--- src/rtl/tcp_flag_stats_pkg.sv ---
`default_nettype none
// ============================================================================
// Package  : tcp_flag_stats_pkg
// Brief    : Header field constants, TCP flag bit positions and parser
//            state encodings shared by the TCP flag statistics stage.
// Revision : 1.0 - initial release
// ============================================================================
package tcp_flag_stats_pkg;

  localparam logic [15:0] ETH_TYPE_IP = 16'h0800;
  localparam logic [3:0]  IPV4        = 4'h4;
  localparam logic [3:0]  IHL_NO_OPT  = 4'h5;
  localparam logic [7:0]  PROTO_TCP   = 8'h06;

  // Bit positions inside the TCP flags byte
  localparam int FLAG_FIN = 0;
  localparam int FLAG_SYN = 1;
  localparam int FLAG_RST = 2;

  // One-hot parser states; W1 is consumed by the MOD_HDR -> W2 transition
  typedef enum logic [7:0] {
    MOD_HDR = 8'b0000_0001,
    W1      = 8'b0000_0010,
    W2      = 8'b0000_0100,
    W3      = 8'b0000_1000,
    W4      = 8'b0001_0000,
    W5      = 8'b0010_0000,
    W6      = 8'b0100_0000,
    PAYLOAD = 8'b1000_0000
  } state_e;

endpackage
`default_nettype wire

--- src/rtl/tcp_flag_stats_counter.sv ---
`default_nettype none
// ============================================================================
// Module   : stat_counter
// Brief    : Wrapping statistics counter with synchronous clear; clear has
//            priority over a simultaneous increment.
// Revision : 1.0 - initial release
// ============================================================================
module stat_counter #(
  parameter int WIDTH = 32
) (
  input  logic             clk,
  input  logic             reset,
  input  logic             clear,
  input  logic             inc,
  output logic [WIDTH-1:0] count
);

  localparam logic [WIDTH-1:0] CNT_ONE = {{(WIDTH-1){1'b0}}, 1'b1};

  logic [WIDTH-1:0] cnt_q, cnt_d;

  assign count = cnt_q;

  // Next count: clear wins, otherwise increment modulo 2^WIDTH
  always_comb begin
    cnt_d = cnt_q;
    if (clear) begin
      cnt_d = '0;
    end else if (inc) begin
      cnt_d = cnt_q + CNT_ONE;
    end
  end

  // Count register
  always_ff @(posedge clk or posedge reset) begin
    if (reset) begin
      cnt_q <= '0;
    end else begin
      cnt_q <= cnt_d;
    end
  end

endmodule
`default_nettype wire

--- src/rtl/tcp_flag_stats_fifo.sv ---
`default_nettype none
// ============================================================================
// Module   : fallthrough_small_fifo_old
// Brief    : Small first-word-fallthrough FIFO; the head word is visible on
//            dout whenever the FIFO is not empty.
// Revision : 1.0 - initial release
// ============================================================================
module fallthrough_small_fifo_old #(
  parameter int WIDTH          = 72,
  parameter int MAX_DEPTH_BITS = 3
) (
  input  logic             clk,
  input  logic             reset,
  input  logic [WIDTH-1:0] din,
  input  logic             wr_en,
  input  logic             rd_en,
  output logic [WIDTH-1:0] dout,
  output logic             full,
  output logic             empty
);

  localparam int DEPTH = 1 << MAX_DEPTH_BITS;
  localparam logic [MAX_DEPTH_BITS-1:0] PTR_ONE   = {{(MAX_DEPTH_BITS-1){1'b0}}, 1'b1};
  localparam logic [MAX_DEPTH_BITS:0]   CNT_ONE   = {{MAX_DEPTH_BITS{1'b0}}, 1'b1};
  localparam logic [MAX_DEPTH_BITS:0]   CNT_FULL  = {1'b1, {MAX_DEPTH_BITS{1'b0}}};

  logic [WIDTH-1:0]          mem_q [DEPTH];
  logic [MAX_DEPTH_BITS-1:0] wr_ptr_q, wr_ptr_d;
  logic [MAX_DEPTH_BITS-1:0] rd_ptr_q, rd_ptr_d;
  logic [MAX_DEPTH_BITS:0]   cnt_q, cnt_d;
  logic                      do_wr, do_rd;

  assign full  = (cnt_q == CNT_FULL);
  assign empty = (cnt_q == '0);
  assign dout  = mem_q[rd_ptr_q];

  // Pointer and occupancy update; overflow/underflow requests are ignored
  always_comb begin
    do_wr    = wr_en && !full;
    do_rd    = rd_en && !empty;
    wr_ptr_d = do_wr ? wr_ptr_q + PTR_ONE : wr_ptr_q;
    rd_ptr_d = do_rd ? rd_ptr_q + PTR_ONE : rd_ptr_q;
    cnt_d    = cnt_q;
    case ({do_wr, do_rd})
      2'b10:   cnt_d = cnt_q + CNT_ONE;
      2'b01:   cnt_d = cnt_q - CNT_ONE;
      default: cnt_d = cnt_q;
    endcase
  end

  // Control registers, cleared by the asynchronous reset
  always_ff @(posedge clk or posedge reset) begin
    if (reset) begin
      wr_ptr_q <= '0;
      rd_ptr_q <= '0;
      cnt_q    <= '0;
    end else begin
      wr_ptr_q <= wr_ptr_d;
      rd_ptr_q <= rd_ptr_d;
      cnt_q    <= cnt_d;
    end
  end

  // Storage array, no reset needed since occupancy gates visibility
  always_ff @(posedge clk) begin
    if (do_wr) begin
      mem_q[wr_ptr_q] <= din;
    end
  end

endmodule
`default_nettype wire

--- src/rtl/tcp_flag_stats.sv ---
`default_nettype none
// ============================================================================
// Module   : tcp_flag_stats
// Brief    : Pass-through stage that parses Ethernet/IPv4/TCP header words
//            and counts TCP, non-TCP, SYN, FIN, RST and IP-option packets.
// Revision : 1.0 - initial release
// ============================================================================
module tcp_flag_stats
  import tcp_flag_stats_pkg::*;
#(
  parameter int DATA_WIDTH      = 64,
  parameter int CTRL_WIDTH      = DATA_WIDTH / 8,
  parameter int CNT_WIDTH       = 32,
  parameter int FIFO_DEPTH_BITS = 3
) (
  input  logic                  clk,
  input  logic                  reset,
  input  logic [DATA_WIDTH-1:0] in_data,
  input  logic [CTRL_WIDTH-1:0] in_ctrl,
  input  logic                  in_wr,
  output logic                  in_rdy,
  output logic [DATA_WIDTH-1:0] out_data,
  output logic [CTRL_WIDTH-1:0] out_ctrl,
  output logic                  out_wr,
  input  logic                  out_rdy,
  input  logic                  clear_stats,
  output logic [CNT_WIDTH-1:0]  stat_tcp_pkts,
  output logic [CNT_WIDTH-1:0]  stat_non_tcp,
  output logic [CNT_WIDTH-1:0]  stat_syn,
  output logic [CNT_WIDTH-1:0]  stat_fin,
  output logic [CNT_WIDTH-1:0]  stat_rst,
  output logic [CNT_WIDTH-1:0]  stat_ip_opt
);

  logic [CTRL_WIDTH+DATA_WIDTH-1:0] fifo_dout;
  logic   fifo_full, fifo_empty;
  logic   xfer, eop;
  state_e state_q, state_d;
  logic   ihl5_q, ihl5_d;
  logic   inc_tcp, inc_non, inc_syn, inc_fin, inc_rst, inc_opt;

  fallthrough_small_fifo_old #(
    .WIDTH          (CTRL_WIDTH + DATA_WIDTH),
    .MAX_DEPTH_BITS (FIFO_DEPTH_BITS)
  ) u_in_fifo (
    .clk   (clk),
    .reset (reset),
    .din   ({in_ctrl, in_data}),
    .wr_en (in_wr),
    .rd_en (xfer),
    .dout  (fifo_dout),
    .full  (fifo_full),
    .empty (fifo_empty)
  );

  assign in_rdy              = !fifo_full;
  assign {out_ctrl, out_data} = fifo_dout;
  assign xfer                = !fifo_empty && out_rdy;
  assign out_wr              = xfer;
  assign eop                 = (out_ctrl != '0);

  // Header parser: advances one state per transferred word; a ctrl word in
  // W2..W6 marks a short packet and abandons parsing
  always_comb begin
    state_d = state_q;
    ihl5_d  = ihl5_q;
    inc_tcp = 1'b0;
    inc_non = 1'b0;
    inc_syn = 1'b0;
    inc_fin = 1'b0;
    inc_rst = 1'b0;
    inc_opt = 1'b0;
    if (xfer) begin
      case (state_q)
        MOD_HDR: begin
          if (!eop) state_d = W2;
        end
        W2: begin
          if (eop) begin
            inc_non = 1'b1;
            state_d = MOD_HDR;
          end else if ((out_data[31:16] != ETH_TYPE_IP) || (out_data[15:12] != IPV4)) begin
            inc_non = 1'b1;
            state_d = PAYLOAD;
          end else begin
            ihl5_d  = (out_data[11:8] == IHL_NO_OPT);
            state_d = W3;
          end
        end
        W3: begin
          if (eop) begin
            state_d = MOD_HDR;
          end else if (out_data[7:0] == PROTO_TCP) begin
            inc_tcp = 1'b1;
            if (!ihl5_q) begin
              inc_opt = 1'b1;
              state_d = PAYLOAD;
            end else begin
              state_d = W4;
            end
          end else begin
            inc_non = 1'b1;
            state_d = PAYLOAD;
          end
        end
        W4:      state_d = eop ? MOD_HDR : W5;
        W5:      state_d = eop ? MOD_HDR : W6;
        W6: begin
          if (eop) begin
            state_d = MOD_HDR;
          end else begin
            inc_fin = out_data[FLAG_FIN];
            inc_syn = out_data[FLAG_SYN];
            inc_rst = out_data[FLAG_RST];
            state_d = PAYLOAD;
          end
        end
        PAYLOAD: begin
          if (eop) state_d = MOD_HDR;
        end
        default: state_d = MOD_HDR;
      endcase
    end
  end

  // Parser state registers
  always_ff @(posedge clk or posedge reset) begin
    if (reset) begin
      state_q <= MOD_HDR;
      ihl5_q  <= 1'b0;
    end else begin
      state_q <= state_d;
      ihl5_q  <= ihl5_d;
    end
  end

  stat_counter #(.WIDTH(CNT_WIDTH)) u_cnt_tcp (
    .clk(clk), .reset(reset), .clear(clear_stats), .inc(inc_tcp), .count(stat_tcp_pkts));
  stat_counter #(.WIDTH(CNT_WIDTH)) u_cnt_non (
    .clk(clk), .reset(reset), .clear(clear_stats), .inc(inc_non), .count(stat_non_tcp));
  stat_counter #(.WIDTH(CNT_WIDTH)) u_cnt_syn (
    .clk(clk), .reset(reset), .clear(clear_stats), .inc(inc_syn), .count(stat_syn));
  stat_counter #(.WIDTH(CNT_WIDTH)) u_cnt_fin (
    .clk(clk), .reset(reset), .clear(clear_stats), .inc(inc_fin), .count(stat_fin));
  stat_counter #(.WIDTH(CNT_WIDTH)) u_cnt_rst (
    .clk(clk), .reset(reset), .clear(clear_stats), .inc(inc_rst), .count(stat_rst));
  stat_counter #(.WIDTH(CNT_WIDTH)) u_cnt_opt (
    .clk(clk), .reset(reset), .clear(clear_stats), .inc(inc_opt), .count(stat_ip_opt));

endmodule
`default_nettype wire

--- config.mk ---
export PLATFORM = asap7
export DESIGN_NAME = tcp_flag_stats
export DESIGN_NICKNAME = d
export VERILOG_FILES = /design/src/rtl/tcp_flag_stats_pkg.sv /design/src/rtl/tcp_flag_stats_counter.sv /design/src/rtl/tcp_flag_stats_fifo.sv /design/src/rtl/tcp_flag_stats.sv
export SDC_FILE = /design/constraint.sdc
export NUM_CORES = 1
export LEC_CHECK = 0
export BUFFER_PORTS_ARGS = -buffer_cell BUFx4_ASAP7_75t_R
export CAP_MARGIN = 0
export CELL_PAD_IN_SITES_DETAIL_PLACEMENT = 1
export CELL_PAD_IN_SITES_GLOBAL_PLACEMENT = 1
export CORE_MARGIN = 1
export CORE_UTILIZATION = 48
export CORNER = BC
export DETAILED_ROUTE_END_ITERATION = 8
export PLACE_DENSITY_LB_ADDON = 0.1
export SLEW_MARGIN = 15
export SYNTH_ARGS = -nofsm -noshare
export SYNTH_HDL_FRONTEND = slang
export SYNTH_SLANG_ARGS = --single-unit
export TNS_END_PERCENT = 20
--- constraint.sdc ---
# times in ps, capacitances in fF
create_clock -name clk -period 670 [get_ports clk]
set_input_delay 33.5 -clock clk [delete_from_list [all_inputs] [get_ports clk]]
set_output_delay 33.5 -clock clk [all_outputs]
set_load 2 [all_outputs]
* Yosys cells after proc, flatten, opt, wreduce, memory -nomap -nowiden
Memories as Yosys holds them, arrays and structs flattened. Cells that the tools add are included. W data, S select, Z words.
Word-level totals: flip-flop bits (word level) 211, RAM bits 576, input bits 77, logic and storage cells 107, memories 1
Memories:
- u_in_fifo.mem_q | words 8, bits a word 72, rd ports 1, clocked after Yosys merged registers in 0, wr ports 1, line tcp_flag_stats_fifo.sv:27 | logic [WIDTH-1:0] mem_q [DEPTH];
Operators by class: add/subtract/negate cells 10, eq/ne operators 16, mux-type cells 50, bitwise gates (word level) 2, reductions and logical operators 17
Operators with widths (number):
- $mux W32 | 12
- $add A32 B1 Y32 const B | 6
- $mux W8 | 8
- $pmux W8 S7 | 1
- $mux W1 | 25
- $eq A8 B3 Y1 const B | 2
- $ne A16 B12 Y1 const B | 1
- $reduce_bool A2 Y1 | 7
- $eq A8 B1 Y1 const B | 1
- $eq A8 B4 Y1 const B | 1
- $eq A8 B5 Y1 const B | 1
- $eq A8 B6 Y1 const B | 1
- $eq A8 B7 Y1 const B | 1
- $eq A8 B8 Y1 const B | 1
- $pmux W4 S2 | 1
- $reduce_bool A8 Y1 | 1
- $mux W7 | 1
- $add A3 B1 Y3 const B | 2
- $mux W6 | 1
- $add A4 B1 Y4 const B | 1
- $eq A4 B3 Y1 const B | 1
- $eq A4 B4 Y1 const B | 1
- $logic_not A4 Y1 | 1
- $ne A2 B2 Y1 const B | 2
- 11 further kinds | 15

* Longest topological paths before layout
An unclocked memory read counts as a cell.
word-level depth 9, mapped depth 16, gate-level depth less buffers 11

* Modules after synthesis
A second synthesis with hierarchy kept.
Second synthesis, totals: cells, all modules 4309, area, all modules 569.232 µm²
Modules (own cells, without submodules):
- fallthrough_small_fifo_old | times used 1, cells each 3104, area an instance 400.863 µm²
- stat_counter | times used 6, cells each 185, area an instance 26.171 µm²
- tcp_flag_stats | times used 1, cells each 95, area an instance 11.343 µm²

* Worst setup path before layout
Ideal clock, no wire load.
path kind register to register, from reg u_in_fifo.rd_ptr_q[0], to reg u_cnt_opt.cnt_q[30], in the netlist u_cnt_opt.count[30], setup time 14.8 ps, data arrival time 337.9 ps, data required time 655.2 ps, setup slack 317.4 ps, cell stages (with the launch flop) 14, buffers on the path 4, clock period less this slack 352.6 ps, cell sequence DFFASRHQNx1 BUFx6f BUFx6f BUFx3 BUFx2 OA211x2 OR3x1 AOI22x1 AND5x2 AND5x2 NAND3x2 OR4x1 OAI21x1 OA211x2
Between the ends: cells in the longest elaborated chain, start to end 7, elaborated cells on any way between the ends 8
RTL lines:
- from (decl) | line tcp_flag_stats_fifo.sv:29 | logic [MAX_DEPTH_BITS-1:0] rd_ptr_q, rd_ptr_d;
- from (signal assigned) | line tcp_flag_stats_fifo.sv:59 | rd_ptr_q <= rd_ptr_d;
- $mem_v2 Z8 W72 (*)
- $eq A8 B3 Y1 | line tcp_flag_stats.sv:93 | end else if (out_data[7:0] == PROTO_TCP) begin
- $mux W1 | line tcp_flag_stats.sv:93
- $mux W1 (*) | line tcp_flag_stats.sv:91 | if (eop) begin
- $mux W1 (*) | line tcp_flag_stats.sv:74 | case (state_q)
- $mux W1 (*) | line tcp_flag_stats.sv:73 | if (xfer) begin
- $reduce_bool A2 Y1 (no line) (*)
- to (signal assigned) | line tcp_flag_stats_counter.sv:39 | cnt_q <= cnt_d;
- to (decl) | line tcp_flag_stats_counter.sv:20 | logic [WIDTH-1:0] cnt_q, cnt_d;
Every way passes the cells marked *; elsewhere a longest branch is shown, timed or not. A chain may end at the register's enable or synchronous reset.

* Worst setup path in the final report
from reg u_in_fifo.rd_ptr_q[1], to reg u_cnt_non.cnt_q[22], in the netlist u_cnt_non.count[22]
Between the ends: cells in the longest elaborated chain, start to end 8, elaborated cells on any way between the ends 13
RTL lines:
- $mem_v2 Z8 W72 (*)
- $ne A16 B12 Y1 or $ne A4 B3 Y1 (tied branches) | line tcp_flag_stats.sv:82 | end else if ((out_data[31:16] != ETH_TYPE_IP) || (out_data[15:12] != IPV4)) begin
- $logic_or A1 B1 Y1 | line tcp_flag_stats.sv:82
- $mux W1 | line tcp_flag_stats.sv:82
- $mux W1 | line tcp_flag_stats.sv:79 | if (eop) begin
- $pmux W1 S2 (*) | line tcp_flag_stats.sv:74
- $mux W1 (*) | line tcp_flag_stats.sv:73
- $reduce_bool A2 Y1 (no line) (*)
- to (signal assigned) | line tcp_flag_stats_counter.sv:39
- to (decl) | line tcp_flag_stats_counter.sv:20
Marks and branches as above.

==> results.rst <==
.. list-table::
   :header-rows: 1

   * - Metric
     - Value
   * - Pwr/cell area
     - 14700 nW/um2
   * - Rows
     - ~120
   * - Cell type of the slowest stage on the worst timing path
     - DFFASRHQNx1_ASAP7_75t_R
   * - Slew @ Worst Pin
     - 267 ps
   * - Final setup violating endpoints
     - 0
   * - HPWL reported at the end of detailed placement
     - roughly 8000 um
   * - Proportion of synthesized chip area in sequential cells
     - 45.8%
   * - Number of hold-slack violations in the final timing report
     - 0
   * - Max Transition Viols Final
     - 0
   * - Depth of the worst hold-timing path
     - 4
   * - Global routing usage summed across all routing layers
     - 11.4%
   * - Total power after layout
     - 8980 uW
   * - Result of the run
     - completed
   * - Buf+Inv Stages, Crit Path
     - 2
   * - Pin count of the biggest net entering global routing
     - 127
   * - Sequential standard cell area
     - 248 um2
   * - Warnings from Yosys
     - 1
   * - Number of instances in the synthesized netlist
     - 4106
   * - Area of the mapped netlist
     - 541 um2
   * - Antenna diode count
     - 0
   * - Number of logic stages on the critical path including buffering
     - 11
   * - Iteration count of the initial detailed-routing pass
     - 4
   * - Routed via count divided by cell count
     - 7.44
   * - Relative slew slack
     - 16.7%
   * - Maximum ir drop on the vdd rail
     - 5.57 mV
   * - Number of distinct library cells after synthesis
     - 44
   * - Number of levels in the clock H-tree
     - 2
   * - Post-synthesis sequential element count
     - 786
   * - Clock transition at the register clock pins on the worst setup and hold paths after CTS
     - approximately 17 ps
   * - # clock sinks
     - ~800
   * - Ratio of cells with drive above 1 in the final layout
     - approximately 28%
   * - CTS tree
     - done
   * - Remaining routing DRC violations
     - 0
   * - X dimension of the die
     - 35.6 um
   * - Delay contributed by the slowest stage of the critical path
     - 96 ps
   * - Sum of overflow across all layers after global routing
     - 0
   * - Share of the clock period used by the worst path after layout
     - 83.2%
   * - Post-route ant nets
     - 0
   * - Worst Path Required
     - 729 ps
   * - Number of buffers on the longest clock path
     - 3
   * - Y dimension of the die
     - 35.6 um
   * - Type of destination of the critical path
     - register
   * - Critical Path Fanout Max
     - 47
   * - Depth of the worst register-to-register path
     - 11
   * - Vias in the first global route
     - ~35000
   * - Master cell of the clock root buffer
     - BUFx8_ASAP7_75t_R
   * - Setup TNS after final layout
     - 0 ps
   * - Post-detailed-routing wire length
     - 12300 um
   * - Arr. time, crit path
     - 617 ps
   * - Clock network latency to the later pin of the worst-skew pair
     - around 80 ps
   * - Via total after detailed routing
     - 37300
   * - Post-synthesis to final-layout area growth
     - 12.9%
   * - Cell-by-cell trace of the critical path
     - INVx4 > NAND2x1 > BUFx3 > OA22x2 > AND2x2 > AND4x1 > AND5x1 > AND3x1 > OA22x2 > OR3x1 > AND3x1
   * - RD Place Congestion
     - between 0.5 and 0.6
   * - Leakage power figure
     - 0.352 uW
   * - Violation count after the first detailed-route iteration
     - 828
   * - Wire length per cell
     - ~2.4 um
   * - Initial Utilization
     - between 40% and 50%
   * - Type of the worst min-delay path
     - input port to register
   * - Filler cell count
     - approximately 8000
   * - Gates resized, CTS repair
     - 0
   * - Largest delay contributor family on the critical path
     - simple AND/OR/NAND/NOR gates
   * - Number of maximum-capacitance constraint violations
     - 0
   * - Area inside the core boundary
     - ~1100 um2
   * - Floorplan die area
     - 1260 um2
   * - Net total in the final layout
     - approximately 4700
   * - Global-route wire length before repair
     - roughly 19000 um
   * - CTS buffer count
     - 43
   * - Number of port buffers
     - roughly 340
   * - Highest clock rate
     - approximately 1.8 GHz
   * - Clock skew
     - around 12 ps
   * - Time the final worst path needs with I/O delays and setup
     - 558 ps
   * - Unrepaired setup endpoints after global routing
     - no
   * - I/O Pins
     - 343
   * - Worst Path Class, Setup
     - register to register
   * - Type of element launching the critical path
     - register
   * - Footprint of the multi-input gates
     - 255 um2
   * - Syn Area/Cell
     - approximately 0.13 um2
-- synthesized netlist by cell type, drive strengths merged --
cell	n	area share (%)
AO211	2	0.086
OA22	35	0.94
INV	389	3.2
AND5	5	0.17
OA211	187	4.0
OA21	49	0.92
NOR3	7	0.21
OR2	81	1.3
NAND2	191	3.1
NAND3	1	0.054
BUF	276	3.9
AND4	21	0.40
OAI21	125	2.7
OR4	52	0.98
AO221	2	0.054
OAI22	8	0.22
AO31	2	0.086
AO32	2	0.043
AO21	731	12
AOI21	17	0.37
AOI22	3	0.081
TIEHI	1	0.0081
DFFASRHQN	210	15
AOI211	7	0.23
OR5	23	0.50
AOI221	1	0.038
NOR2	601	9.7
AND3	107	1.7
OR3	137	2.2
XOR2	2	0.059
AND2	190	3.1
DFFHQN	576	31
XNOR2	65	1.9
-- sequential cells by signal, summed over array words and instances (netlist names), 4 cells and up --
signal           count
u_cnt_syn.count     32
state_q              7
u_cnt_rst.count     32
u_in_fifo.cnt_q      4
u_cnt_tcp.count     32
u_cnt_fin.count     32
u_in_fifo.mem_q    576
u_cnt_non.count     32
u_cnt_opt.count     32
-- where the power goes --
group	leakage, uW	total, uW	internal [uW]	switching, uW
clock network	0.0175	1360	705	652
registers	0.110	3390	2850	533
logic	0.224	4230	2330	1910
total	0.352	8980	5890	3090
-- worst reg2reg max path: cells and delay by family, from the launching register on --
family / cells / stage delay, ps
AND/OR/NAND/NOR: 7 / 225
AO/OA/AOI/OAI: 2 / 118
buffers and inverters: 2 / 100
flip-flops: 1 / 96
-- layout make-up --
cell class | count | area share (%)
Timing Repair Buffer | 582 | 8.85
Sequential cell | 786 | 40.6
Clock buffer | 61 | 2.70
Inverter | 389 | 2.82
Tap cell | 311 | 1.49
Clock inverter | 17 | 0.282
Tie cell | 210 | 1.50
Multi-Input combinational cell | 2654 | 41.8
-- logic make-up after synthesis --
| family | synth area share (%) |
|---|---|
| other | 0.00809 |
| and+or+nand+nor | 23.5 |
| xor gates and xnor gates | 1.99 |
| buffers and inverters | 7.11 |
| DFF | 45.8 |
| AOI/OAI and AO/OA | 21.6 |
-- routing by layer --
layer	vias to the layer above	global-route usage (%)	routed length, um	share of wire (%)
M7	-	0	0	0
M6	0	0	0	0
M1	14500	-	-	-
M2	21000	28.2	5190	42
M4	235	3.08	1090	8.9
M3	1518	22.8	5750	47
M5	4	1.70	246	2.0
-- final timing paths --
path | to | startpoint | slack (ps)
setup reg to reg | u_cnt_non.count[22] | u_in_fifo.rd_ptr_q[1] | 112
hold reg to reg | state_q[0] | state_q[0] | 44
min in group asynchronous | u_cnt_rst.count[20] | reset | 8
setup / recovery | u_cnt_non.count[22] | u_in_fifo.rd_ptr_q[1] | 112
hold / removal | u_in_fifo.mem_q[0][58] | in_data[58] | 6
max in group asynchronous | state_q[0] | reset | 467
-- through the flow --
| step | utilization [%] | hold slack [ps] | instance area [um2] | instances | worst slack [ps] |
|---|---|---|---|---|---|
| 6_report | 54.4 | 6.22 | 610 | 5010 | 112 |
| 5_1_grt | 54.4 | 0.436 | 610 | 5010 | 104 |
| 4_1_cts | 54.4 | 0.00386 | 610 | 5010 | 130 |
| 3_5_place_dp | 51.4 | 44.3 | 577 | 4729 | 137 |
| 3_3_place_gp | 51.4 | 44.0 | 577 | 4728 | 143 |
| 2_1_floorplan | - | 37.1 | 550 | 4315 | 93.0 |
-- layout by cell type (no fill, tap or decap), types with 22 or more instances in the layout --
| cell | count |
|---|---|
| BUFx4_ASAP7_75t_R | 342 |
| BUFx3_ASAP7_75t_R | 22 |
| OR5x1_ASAP7_75t_R | 23 |
| AND3x1_ASAP7_75t_R | 102 |
| OA21x2_ASAP7_75t_R | 49 |
| OAI21x1_ASAP7_75t_R | 125 |
| OA211x2_ASAP7_75t_R | 187 |
| OR3x1_ASAP7_75t_R | 137 |
| BUFx2_ASAP7_75t_R | 208 |
| DFFASRHQNx1_ASAP7_75t_R | 210 |
| XNOR2x2_ASAP7_75t_R | 64 |
| DFFHQNx1_ASAP7_75t_R | 576 |
| OR4x1_ASAP7_75t_R | 52 |
| NOR2x1_ASAP7_75t_R | 601 |
| INVx1_ASAP7_75t_R | 381 |
| NAND2x1_ASAP7_75t_R | 190 |
| OR2x2_ASAP7_75t_R | 80 |
| OA22x2_ASAP7_75t_R | 35 |
| TIEHIx1_ASAP7_75t_R | 210 |
| AND2x2_ASAP7_75t_R | 190 |
| BUFx16f_ASAP7_75t_R | 41 |
| AO21x1_ASAP7_75t_R | 731 |
-- timing repair --
item	4_1_cts	5_1_grt
hold buffers	203	0
setup buffers	0	0
hold endpoints to repair	652	0
Note: power is estimated with default switching activity, not from simulation.
